### src/rtl/game_flow_ctrl.sv
// Game-flow FSM: idle / play / pause / respawn / game-over with lives.
// Drives the game-wide clear and run enable for the datapath blocks.
module game_flow_ctrl #(
    parameter int LIVES         = 3,
    parameter int LIFE_W        = 2,
    parameter int RESPAWN_TICKS = 8,
    parameter int CNT_W         = 4
) (
    input  logic              clk,
    input  logic              rst,
    input  logic              tick,
    input  logic              jump,
    input  logic              pause,
    input  logic              restart,
    input  logic              dead,
    output logic              game_reset,
    output logic              enable,
    output logic              respawn,
    output logic              game_over,
    output logic [LIFE_W-1:0] lives_left,
    output logic [2:0]        state_code
);

    typedef enum logic [2:0] {
        S_IDLE    = 3'd0,
        S_PLAY    = 3'd1,
        S_PAUSE   = 3'd2,
        S_RESPAWN = 3'd3,
        S_OVER    = 3'd4
    } state_t;

    localparam logic [LIFE_W-1:0] LIVES_INIT = LIFE_W'(LIVES);
    localparam logic [LIFE_W-1:0] ONE_LIFE   = LIFE_W'(1);
    localparam logic [CNT_W-1:0]  CNT_INIT   = CNT_W'(RESPAWN_TICKS - 1);
    localparam logic [CNT_W-1:0]  CNT_ZERO   = '0;

    state_t            r_state;
    logic [LIFE_W-1:0] r_lives;
    logic [CNT_W-1:0]  r_cnt;
    logic              r_jump_q;
    logic              r_pause_q;
    logic              r_restart_q;
    logic              r_dead_q;

    logic w_jump_rise;
    logic w_pause_rise;
    logic w_restart_rise;
    logic w_dead_rise;

    assign w_jump_rise    = jump    & ~r_jump_q;
    assign w_pause_rise   = pause   & ~r_pause_q;
    assign w_restart_rise = restart & ~r_restart_q;
    assign w_dead_rise    = dead    & ~r_dead_q;

    // Input delay flops; they track inputs in every state so a held
    // level never produces a second event later.
    always_ff @(posedge clk) begin
        if (rst) begin
            r_jump_q    <= 1'b0;
            r_pause_q   <= 1'b0;
            r_restart_q <= 1'b0;
            r_dead_q    <= 1'b0;
        end else begin
            r_jump_q    <= jump;
            r_pause_q   <= pause;
            r_restart_q <= restart;
            r_dead_q    <= dead;
        end
    end

    // Game state, lives and respawn countdown.
    always_ff @(posedge clk) begin
        if (rst) begin
            r_state <= S_IDLE;
            r_lives <= LIVES_INIT;
            r_cnt   <= CNT_ZERO;
        end else begin
            case (r_state)
                S_IDLE: begin
                    if (w_jump_rise) begin
                        r_state <= S_PLAY;
                        r_lives <= LIVES_INIT;
                    end
                end
                S_PLAY: begin
                    if (w_restart_rise) begin
                        r_state <= S_IDLE;
                    end else if (w_dead_rise) begin
                        if (r_lives <= ONE_LIFE) begin
                            r_state <= S_OVER;
                            r_lives <= '0;
                        end else begin
                            r_state <= S_RESPAWN;
                            r_lives <= r_lives - ONE_LIFE;
                            r_cnt   <= CNT_INIT;
                        end
                    end else if (w_pause_rise) begin
                        r_state <= S_PAUSE;
                    end
                end
                S_PAUSE: begin
                    if (w_restart_rise) begin
                        r_state <= S_IDLE;
                    end else if (w_pause_rise) begin
                        r_state <= S_PLAY;
                    end
                end
                S_RESPAWN: begin
                    if (w_restart_rise) begin
                        r_state <= S_IDLE;
                    end else if (tick) begin
                        if (r_cnt == CNT_ZERO) begin
                            r_state <= S_PLAY;
                        end else begin
                            r_cnt <= r_cnt - CNT_W'(1);
                        end
                    end
                end
                S_OVER: begin
                    if (w_jump_rise || w_restart_rise) begin
                        r_state <= S_IDLE;
                    end
                end
                default: begin
                    r_state <= S_IDLE;
                end
            endcase
        end
    end

    // Moore decode of the state register; unknown codes read as idle.
    always_comb begin
        game_reset = 1'b0;
        enable     = 1'b0;
        respawn    = 1'b0;
        game_over  = 1'b0;
        case (r_state)
            S_IDLE:    game_reset = 1'b1;
            S_PLAY:    enable     = 1'b1;
            S_PAUSE:   ;
            S_RESPAWN: respawn    = 1'b1;
            S_OVER:    game_over  = 1'b1;
            default:   game_reset = 1'b1;
        endcase
    end

    assign lives_left = r_lives;
    assign state_code = r_state;

endmodule

### config.mk
export PLATFORM = asap7
export DESIGN_NAME = game_flow_ctrl
export DESIGN_NICKNAME = d
export VERILOG_FILES = /design/src/rtl/game_flow_ctrl.sv
export SDC_FILE = /design/constraint.sdc
export NUM_CORES = 1
export LEC_CHECK = 0
export BUFFER_PORTS_ARGS = -buffer_cell BUFx2_ASAP7_75t_R
export CAP_MARGIN = 20
export CORE_ASPECT_RATIO = 0.75
export CORE_MARGIN = 1.5
export CORE_UTILIZATION = 40
export CORNER = BC
export DETAILED_ROUTE_END_ITERATION = 16
export PLACE_DENSITY = 0.63
export SLEW_MARGIN = 40
export SYNTH_ARGS = -nofsm -noshare
export SYNTH_HDL_FRONTEND = slang
export SYNTH_SLANG_ARGS = --single-unit
### constraint.sdc
# times in ps, capacitances in fF
create_clock -name clk -period 260 [get_ports clk]
set_clock_uncertainty 10 [all_clocks]
set_input_delay 78 -clock clk [delete_from_list [all_inputs] [get_ports clk]]
set_output_delay 78 -clock clk [all_outputs]
set_load 2 [all_outputs]
* Word-level counts from Yosys, hierarchy flattened
Index checks and enable logic that the tools add are counted.
** Word-level totals
- Flip-flop bits (word level) :: 13
- Word-level logic and storage cells :: 71
- Output and inout port bits :: 9
** Operators by class
- Eq/ne operators :: 16
- $lt $le $gt $ge :: 1
- Multiplexer cells :: 28
- Reduce and logical (&&, ||, !) cells :: 9
- $add $sub $neg :: 2
- Bitwise operators :: 8
** Operator list (number)
- $mux W3 :: 11
- $mux W4 :: 6
- $ne A2 B2 Y1 const B :: 8
- $pmux W3 S5 :: 1
- $ne A3 B3 Y1 const B :: 3
- $mux W2 :: 4
- $pmux W4 S2 :: 1
- $reduce_and A7 Y1 :: 1
- $eq A3 B2 Y1 const B :: 2
- $reduce_and A6 Y1 :: 1
- $and A1 B1 Y1 :: 4
- $logic_not A4 Y1 :: 1
- $mux W1 :: 4
- $ne A4 B4 Y1 const B :: 1
- $not A1 Y1 :: 4
- $pmux W2 S2 :: 1
- $reduce_and A4 Y1 :: 1
- $reduce_bool A2 Y1 :: 2
- $reduce_or A4 Y1 :: 1
- $sub A4 B1 Y4 const B :: 1
- $eq A3 B1 Y1 const B :: 1
- $eq A3 B3 Y1 const B :: 1
- $logic_not A3 Y1 :: 1
- $le A2 B1 Y1 const B :: 1
- 2 further kinds :: 2

* Depth between registers and ports, before layout
Gate-level depths: netlist of the first run.
- Word-level depth :: 6
- Depth in mapped cells :: 6
- Mapped depth without buffers :: 6

* Worst setup path before layout of the first run
OpenSTA, ideal clock, no wires.
- Kind :: input -> register
- From :: input port dead
- To :: register r_cnt[2]
- Slack :: 44.0 ps
- Data arrival time :: 193.2 ps
- Data required time :: 237.2 ps
- Setup time :: 12.8 ps
- Stages :: 5
- Cells stage by stage :: NAND2x1 -> OR4x1 -> AOI221x1 -> AND5x1 -> AOI211x1
** Between the ends
- Word-level cells in the longest chain between the ends :: 3
** Ends and longest elaborated chain
- from (decl) :: RTL line 15 : input logic dead,
- $and A1 B1 Y1 :: RTL line 53 : assign w_dead_rise = dead & ~r_dead_q;
- $ne A2 B2 Y1 (no line)
- $reduce_and A7 Y1 (no line)
- to (signal assigned) :: RTL line 115 : r_cnt <= r_cnt - CNT_W'(1);
- to (decl) :: RTL line 39 : logic [CNT_W-1:0] r_cnt;
No other way between the ends.
A chain may end at the register's enable or synchronous reset.

* Worst setup path in the final report of the first run
- From :: register r_state[2] (netlist: state_code[2])
- To :: output port respawn
** Between the ends
- Word-level cells in the longest chain between the ends :: 2
** Ends and longest elaborated chain
- from (decl) :: RTL line 37 : state_t r_state;
- from (signal assigned) :: RTL line 74 : r_state <= S_IDLE;
- from (signal assigned) :: RTL line 81 : r_state <= S_PLAY;
- from (signal assigned) :: RTL line 87 : r_state <= S_IDLE;
- $eq A3 B2 Y1 :: RTL line 137 : case (r_state)
- $mux W1 :: RTL line 137
- to (decl) :: RTL line 18 : output logic respawn,
No other way between the ends.

==> run_results.csv, run 1 <==
group,metric,value,unit
power,power_density,23500,nW/um^2
timing,slew_headroom,0.853,
yosys,ys_seq_area_frac,0.349,
power,p_leak,7.89,nW
die,die_y,7.52,um
route,via_per_inst,5.84,
die,ios,16,
worst_hold_path,hp-start,"lives_left[1]$_SDFFE_PP1P_",
yosys,ys_ff_latch,13,
die,die_w,9.02,um
route,wire_per_inst,1.38,um
job,drv_cap,0,
critical_path,path_delay_family,"flip-flops",
die,die-area,67.8,um^2
critical_path,worstPathArrival,163,ps
yosys,synth-adder-area-share,0,
cells_and_area,fillers,146,
cells_and_area,layout-drive-gt1-share,0.359,
power,pwr-share-clk,0.218,
route,drtPass1Iterations,2,
power,swShare,0.365,
yosys,synth.distinct_cells,26,
clocking,cts-hold-fix-buffers,0,
critical_path,timing.rr.start,"state_code[2]$_SDFFE_PP0P_",
worst_hold_path,holdPathStages,1,
cells_and_area,multi_input_area,6.12,um^2
critical_path,crit_type,"flop to output pin",
timing,fin_crit_sh,0.966,
clocking,cts_sinks,13,
grt,grt-ovfl-total,0,
route,routed_wl,186,um
place,gp_congestion,0.476,
clocking,cts_tree,"done",
timing,fin_crit,251,ps
place,dpl_cell_area,12.7,um^2
critical_path,endpoint,"respawn",
power,ir_drop,4100,uV
critical_path,end_kind,"output pin",
clocking,numCtsBuffers,3,
route,m3_length,76,um
power,combPwrFrac,0.424,
critical_path,critPathMostFrequentCell,"INVx5",
yosys,synthSimpleGateAreaFrac,0.286,
yosys,synth_fp_nets,94,
route,drt_iter0_markers,18,
outcome,status,"finished clean",
critical_path,worstSetupPathDepth,4,
place,hpwl,155,um
cells_and_area,final_area,13.1,um^2
power,sequentialPowerShare,0.358,
yosys,syn_inst,87,
timing,rsz0062_at_grt,"false",
timing,tns,0,ps
critical_path,cp_cell_sequence,"INVx5 > OR3x2 > INVx5 > BUFx2",
route,num_vias,788,
power,p_switching,113,uW
critical_path,cp.required,172,ps
die,coreArea,25.9,um^2
critical_path,reg2reg_depth,7,
place,numPortBuffers,15,
clocking,htree_levels,1,
yosys,yosysTopAreaCell,"DFFHQNx1",
die,fp-row-count,16,
cells_and_area,final_nets,111,
clocking,worstSkewPairLatency,31,ps
grt,track_usage,0.0375,
die,initial_core_util,0.420,
critical_path,startpoint,"state_code[2]$_SDFFE_PP0P_",
clocking,path_clk_slew,19,ps
route,wl_m2,87,um
clocking,cts_root_buf,"BUFx2",
timing,max_freq,3980,MHz
timing,hold_viol,0,
clocking,cts_buffer_depth,2,
grt,grt_max_degree,10,
critical_path,crit_buf_inv,3,
timing,finalSetupViolCount,0,
grt,grt_pass1_wl,319,um
timing,slew_violations,0,
grt,grt_pass1_vias,720,
cells_and_area,num_antenna_cells,0,
yosys,yosysTopAreaCellShare,0.349,
yosys,synth_compound_area_frac,0.263,
critical_path,cpMaxStageDelayCell,"DFFHQNx1",
cells_and_area,seq_area,3.81,um^2
yosys,synth_area_leaders,"DFFHQNx1 35%, AOI21x1 6.4%, NAND2x1 6.4%",
yosys,synth_area,10.9,um^2
route,wl_m4,15,um
route,drc,0,
critical_path,worst-r2r-setup-slack,51,ps
critical_path,r2r-end,"r_cnt[1]$_SDFFE_PP0P_",
yosys,ys_warn_count,1,
critical_path,critPathMaxFanout,7,
critical_path,startpoint_type,"flop",
route,ant_nets,0,
yosys,synth_comb_area_leader,"simple AND/OR/NAND/NOR gates",
power,p_int,196,uW
yosys,syn_area_per_cell,0.125,um^2
timing,worstMarginPinSlew,47.2,ps
worst_hold_path,hold_path.class,"flop to flop",
yosys,synthXorXnorAreaFrac,0.0147,
critical_path,slowest_delay,57,ps
cells_and_area,area_growth_syn_to_layout,20.8,%
[cells by family after synthesis]
logic type	count (synthesis)
xor+xnor	1
compound gates	23
simple gates	34
buf+inv	16
flops	13
[cell type report]
type | instances | share of cell area
Multi-Input combinational cell | 58 | 0.466
Sequential cell | 13 | 0.290
Timing Repair Buffer | 16 | 0.0899
Tap cell | 32 | 0.0710
Inverter | 12 | 0.0488
Clock buffer | 4 | 0.0344
[worst reg2reg max path, delay by kind of cell (launching register included)]
| kind | cells | stage delay (ps) |
|---|---|---|
| AND/OR/NAND/NOR | 2 | 52 |
| AO/OA/AOI/OAI | 2 | 32 |
| buffers and inverters | 3 | 47 |
| flip-flops | 1 | 57 |
[cells in the mapped netlist]
| master | number |
|---|---|
| DFFHQNx1 | 13 |
| INVx1 | 10 |
| NAND2x1 | 8 |
| AND2x2 | 7 |
| AND3x1 | 6 |
| AOI21x1 | 6 |
| OAI21x1 | 4 |
| AO21x1 | 3 |
| AOI211x1 | 3 |
| NOR2x1 | 3 |
| AND4x1 | 2 |
| AO32x1 | 2 |
| BUFx2 | 2 |
| BUFx3 | 2 |
| INVx5 | 2 |
| OA21x2 | 2 |
| OR2x2 | 2 |
| OR4x1 | 2 |
| AND5x1 | 1 |
| AOI221x1 | 1 |
| OA211x2 | 1 |
| OAI22x1 | 1 |
| OR3x1 | 1 |
| OR3x2 | 1 |
| OR5x1 | 1 |
| XNOR2x2 | 1 |
[sequential cells by signal (all words and copies together), names as in the netlist]
signal       flops
lives_left       2
r_dead_q         1
r_restart_q      1
state_code       3
r_cnt            4
r_jump_q         1
r_pause_q        1
[power by group through the flow]
stage,registers [mW],logic (mW),clock network (mW)
after floorplan,0.100,0.124,0
after global routing,0.112,0.138,0.0711
after global placement,0.113,0.132,0
after CTS,0.110,0.132,0.0683
after detailed placement,0.113,0.132,0
final,0.111,0.131,0.0674
[per-stage QoR]
step	util	instances	hold slack, ps	setup slack (ps)	power (mW)
floorplan	-	87	27.5	44.0	0.225
global placement	0.489	131	30.0	31.0	0.245
detailed placement	0.489	131	30.8	28.6	0.245
CTS	0.507	135	30.8	6.12	0.310
global route	0.507	135	32.6	3.52	0.321
finish	0.507	135	30.8	8.75	0.309
[cell usage in the layout, fill, tap and decap left out]
master,count
NOR2x1,3
NAND2x1,8
AND4x1,2
INVx1,10
AND2x2,7
OA21x2,2
OAI22x1,1
DFFHQNx1,12
XNOR2x2,1
OR3x2,1
DFFHQNx2,1
OR3x1,1
OR4x1,2
BUFx12,1
OA211x2,1
AO21x1,3
INVx5,2
AOI221x1,1
BUFx3,1
AND3x1,6
OAI21x1,4
OR2x2,2
OR5x1,1
AND5x1,1
BUFx2,18
AOI21x1,6
AOI211x1,3
AO32x1,2
[worst min-delay path by stage]
stage	endpoint	slack (ps)
global placement	lives_left[1]$_SDFFE_PP1P_	30
CTS	lives_left[1]$_SDFFE_PP1P_	31
floorplan	lives_left[1]$_SDFFE_PP1P_	27
global route	lives_left[1]$_SDFFE_PP1P_	33
finish	lives_left[1]$_SDFFE_PP1P_	31
detailed placement	lives_left[1]$_SDFFE_PP1P_	31
[metal layers]
| layer | track usage | up-vias | share of wire |
|---|---|---|---|
| M7 | 0 | - | 0 |
| M6 | 0 | 0 | 0 |
| M5 | 0.0112 | 0 | 0.032 |
| M4 | 0.0229 | 12 | 0.081 |
| M3 | 0.0586 | 31 | 0.41 |
| M2 | 0.0939 | 413 | 0.47 |
| M1 | - | 332 | - |
[what timing repair did]
action	4_1_cts	5_1_grt
setup buffers	0	0
resized for setup	0	1
endpoints found under the setup margin	0	1
(Power assumes the default switching activity.)
==> inputs of run 2 (changes only) <==
--- a/config.mk
+++ b/config.mk
@@ -8,10 +8,12 @@
 export BUFFER_PORTS_ARGS = -buffer_cell BUFx2_ASAP7_75t_R
 export CAP_MARGIN = 20
+export CELL_PAD_IN_SITES_DETAIL_PLACEMENT = 0
+export CELL_PAD_IN_SITES_GLOBAL_PLACEMENT = 1
 export CORE_ASPECT_RATIO = 0.75
 export CORE_MARGIN = 1.5
-export CORE_UTILIZATION = 40
+export CORE_UTILIZATION = 38
 export CORNER = BC
 export DETAILED_ROUTE_END_ITERATION = 16
-export PLACE_DENSITY = 0.63
+export PLACE_DENSITY = 0.76
 export SLEW_MARGIN = 40
 export SYNTH_ARGS = -nofsm -noshare
==> constraint.sdc (replaced) <==
# times in ps, capacitances in fF
create_clock -name clk -period 215 [get_ports clk]
set_clock_uncertainty 10 [all_clocks]
set_input_delay 64.5 -clock clk [delete_from_list [all_inputs] [get_ports clk]]
set_output_delay 64.5 -clock clk [all_outputs]
set_load 10 [all_outputs]
==> run_results.csv, run 2 (synthesized netlist as in run 1, its figures left out) <==
group,metric,value,unit
cells_and_area,regMostFlops,"r_cnt",
route,via_per_inst,5.70,
outcome,status,"complete, but fails checks",
timing,slew_violations,0,
die,fp-row-count,16,
power,combPwrFrac,0.621,
place,numPortBuffers,15,
route,drt_iter0_markers,16,
cells_and_area,layout_commonest_cell,"BUFx3",
clocking,path_clk_slew,18,ps
grt,track_usage,0.0421,
die,initial_core_util,0.409,
clocking,cts_tree,"done",
critical_path,cp.required,141,ps
clocking,cts_root_buf,"BUFx2",
critical_path,worstPathArrival,149,ps
timing,setup_ws,-8.00,ps
critical_path,worst-r2r-setup-slack,9,ps
route,drtPass1Iterations,2,
clocking,cts_sinks,13,
critical_path,startpoint_type,"flop",
job,drv_cap,0,
route,drc,0,
cells_and_area,final_cell_mix,"17 x BUFx3, 12 x BUFx2, 11 x DFFHQNx1",
timing,hold_viol,0,
power,p_switching,204,uW
power,pwr-share-clk,0.115,
outcome,violations,"negative setup slack",
die,ios,16,
critical_path,startpoint,"state_code[2]$_SDFFE_PP0P_",
die,die-area,70.0,um^2
timing,max_freq,4480,MHz
grt,grt_pass1_vias,822,
route,wire_per_inst,1.46,um
worst_hold_path,hp-start,"lives_left[1]$_SDFFE_PP1P_",
place,dpl_cell_area,13.3,um^2
timing,worstMarginPinSlew,38.5,ps
timing,rsz0062_at_grt,"true",
timing,fin_crit_sh,1.04,
power,swShare,0.425,
critical_path,timing.rr.start,"state_code[2]$_SDFFE_PP0P_",
clocking,worstSkewPairLatency,31,ps
timing,fin_crit,223,ps
power,p_total,481,uW
die,coreArea,26.6,um^2
route,num_vias,872,
place,hpwl,162,um
cells_and_area,final_area,15.5,um^2
cells_and_area,area_growth_syn_to_layout,42.4,%
route,routed_wl,223,um
cells_and_area,num_antenna_cells,0,
clocking,cts_buffer_depth,2,
grt,grt_max_degree,10,
power,sequentialPowerShare,0.264,
cells_and_area,final_nets,129,
route,wl_m4,23,um
timing,finalSetupViolCount,3,
die,die_w,9.18,um
critical_path,crit_type,"flop to output pin",
critical_path,critPathMaxFanout,3,
route,top_layer_used,"M5",
critical_path,end_kind,"output pin",
worst_hold_path,hold_path.class,"flop to flop",
power,p_int,276,uW
clocking,htree_levels,1,
timing,slew_headroom,0.880,
grt,grt_pass1_wl,373,um
place,gp_congestion,0.481,
power,ir_drop,4770,uV
clocking,numCtsBuffers,3,
power,p_leak,10.8,nW
route,wl_m2,98,um
route,m3_length,97,um
power,power_density,31000,nW/um^2
cells_and_area,layout-drive-gt1-share,0.504,
place,place_ws,6.90,ps
route,ant_nets,0,
die,die_y,7.63,um
cells_and_area,fillers,133,
grt,grt-ovfl-total,0,
clocking,cts-hold-fix-buffers,0,
cells_and_area,largest_reg_flops,4,
-- run 2: changes by cell type in the layout (fill, tap and decap cells not counted), sizes merged --
cell,previous run,this run
BUF,20,38
-- run 2: through the flow --
stage	hold WS [ps]	setup TNS [ps]	instances	util
4_1_cts	29.9	-15.9	151	0.571
2_1_floorplan	27.5	-5.29	87	-
3_5_place_dp	29.8	0	138	0.500
5_1_grt	31.3	-26.3	153	0.582
3_3_place_gp	29.7	0	138	0.500
6_report	30.7	-14.0	153	0.582
-- run 2: area by class of cell --
cell class	count	area, um^2	area share
clock buffers	4	0.292	0.0188
inverters	12	0.700	0.0452
multi-input cells	58	6.24	0.403
flip-flops and latches	13	3.82	0.247
well taps	32	0.933	0.0603
repair buffers	34	3.50	0.226
-- run 2: final timing paths --
kind / endpoint / cells after the start
max: game_reset / 4
min: lives_left[1]$_SDFFE_PP1P_ / 1
max reg2reg: r_cnt[1]$_SDFFE_PP0P_ / 9
min reg2reg: lives_left[1]$_SDFFE_PP1P_ / 1
-- run 2: power by group through the flow --
stage	Clock (mW)	Combinational [mW]	Sequential, mW
floorplan	0	0.196	0.121
global placement	0	0.231	0.128
detailed placement	0	0.231	0.128
CTS	0.0559	0.288	0.127
global route	0.0592	0.308	0.128
finish	0.0554	0.298	0.127
-- run 2: timing repair --
item | CTS | global route
pin swaps | 3 | 2
gates resized for setup | 26 | 5
setup endpoints to repair | 4 | 8
setup buffers | 9 | 2
-- run 2: layer usage --
| metal | GRT usage | vias to the layer above |
|---|---|---|
| M2 | 0.0914 | 445 |
| M3 | 0.0766 | 47 |
| M7 | 0 | - |
| M1 | - | 369 |
| M5 | 0.0117 | 0 |
| M6 | 0 | 0 |
| M4 | 0.0261 | 11 |
-- run 2: critical path: stages (launching register included) --
cell	delay (ps)
DFFHQNx2	55
INVx5	8
BUFx6f	12
XNOR2x2	24
BUFx6f	16
==> inputs of run 3 (changes only) <==
- REMOVE_ABC_BUFFERS: default -> 1
==> run_results.csv, run 3 (synthesized netlist as in run 1, its figures left out) <==
group,metric,value,unit
grt,grt_max_degree,10,
power,p_switching,197,uW
grt,grt_pass1_vias,764,
power,p_int,286,uW
timing,fin_crit,219,ps
place,hpwl,162,um
route,drtPass1Iterations,2,
timing,tns,-10.9,ps
critical_path,crit_type,"flop to output pin",
cells_and_area,num_antenna_cells,0,
grt,grt-ovfl-total,0,
critical_path,critPathMaxFanout,4,
critical_path,worstPathArrival,145,ps
critical_path,startpoint_type,"flop",
route,ant_nets,0,
route,wire_per_inst,1.38,um
clocking,cts_sinks,13,
route,routed_wl,205,um
cells_and_area,layout-drive-gt1-share,0.470,
cells_and_area,fillers,138,
critical_path,reg2reg_depth,8,
power,pwr-share-clk,0.169,
place,gp_congestion,0.477,
critical_path,end_kind,"output pin",
clocking,numCtsBuffers,3,
place,numPortBuffers,15,
cells_and_area,finalNonFillerCells,149,
place,dpl_cell_area,13.4,um^2
clocking,cts_tree,"done",
power,p_total,482,uW
die,initial_core_util,0.409,
die,coreArea,26.6,um^2
worst_hold_path,holdPathStages,1,
die,die_y,7.63,um
timing,worst_hold_slack,30.7,ps
timing,slew_headroom,0.879,
cells_and_area,largest_reg_flops,4,
outcome,status,"complete, but fails checks",
power,ir_drop,4590,uV
critical_path,cp.required,141,ps
route,via_per_inst,5.67,
cells_and_area,final_nets,125,
route,num_vias,845,
clocking,cts_root_buf,"BUFx2",
power,swShare,0.408,
timing,max_freq,4560,MHz
timing,finalSetupViolCount,3,
die,die_w,9.18,um
critical_path,worst-r2r-setup-slack,13,ps
route,drt_iter0_markers,27,
cells_and_area,layout_commonest_cell,"BUFx3",
grt,grt_pass1_wl,343,um
die,die-area,70.0,um^2
cells_and_area,final_cell_mix,"16 x BUFx3, 13 x BUFx2, 11 x DFFHQNx1",
die,ios,16,
clocking,cts_buffer_depth,2,
cells_and_area,area_growth_syn_to_layout,36.9,%
timing,rsz0062_at_grt,"true",
cells_and_area,multi_input_area,6.18,um^2
power,p_leak,10.1,nW
place,numPlacedInstances,139,
route,drc,0,
clocking,htree_levels,1,
grt,track_usage,0.0382,
timing,fin_crit_sh,1.02,
die,fp-row-count,16,
timing,slew_violations,0,
job,drv_cap,0,
cells_and_area,seq_area,3.82,um^2
timing,hold_viol,0,
cells_and_area,regMostFlops,"r_cnt",
power,power_density,32400,nW/um^2
cells_and_area,final_area,14.9,um^2
outcome,violations,"negative setup slack",
clocking,worstSkewPairLatency,31,ps
worst_hold_path,hold_path.class,"flop to flop",
clocking,path_clk_slew,19,ps
timing,setup_ws,-4.41,ps
timing,worstMarginPinSlew,38.8,ps
power,sequentialPowerShare,0.261,
power,combPwrFrac,0.570,
==> run 3: power by group through the flow <==
stage	Combinational (mW)	Sequential [mW]	Clock (mW)
detailed placement	0.238	0.128	0
global placement	0.238	0.128	0
floorplan	0.174	0.133	0
global route	0.285	0.127	0.0852
CTS	0.273	0.126	0.0826
finish	0.275	0.126	0.0816
==> run 3: final timing paths <==
path,from,to
min,lives_left[1]$_SDFFE_PP1P_,lives_left[1]$_SDFFE_PP1P_
min reg2reg,lives_left[1]$_SDFFE_PP1P_,lives_left[1]$_SDFFE_PP1P_
max,state_code[2]$_SDFFE_PP0P_,respawn
max reg2reg,state_code[2]$_SDFFE_PP0P_,r_cnt[0]$_SDFFE_PP0P_
==> run 3: per-stage QoR <==
| stage | utilization | setup WS, ps |
|---|---|---|
| global route | 0.560 | -9.32 |
| global placement | 0.503 | 8.68 |
| CTS | 0.556 | -5.15 |
| floorplan | - | -15.3 |
| detailed placement | 0.503 | 8.57 |
| finish | 0.560 | -4.41 |
==> run 3: critical path, stage by stage (launching register included) <==
cell and delay, ps:
DFFHQNx2 53, INVx5 8, OR3x2 29, INVx5 8
BUFx12f 14
==> run 3: layout make-up <==
cell class	instances	share of cell area
Clock buffer	4	0.0304
Multi-Input combinational cell	58	0.415
Sequential cell	13	0.257
Tap cell	32	0.0627
Inverter	12	0.0451
Timing Repair Buffer	30	0.190
==> run 3: timing repair <==
action / 4_1_cts / 5_1_grt
resized for setup: 15 / 4
hold buffers: 0 / 0
setup endpoints to repair: 4 / 5
pin swaps: 3 / 3
setup buffers: 6 / 0
==> run 3: metal layers <==
layer	GRT usage	vias up	wire, um	share of wire
M6	0	0	0	0
M4	0.0255	10	16	0.078
M5	0.0110	0	5	0.024
M3	0.0621	35	86	0.42
M2	0.0887	440	96	0.47
M1	-	360	-	-
M7	0	-	0	0
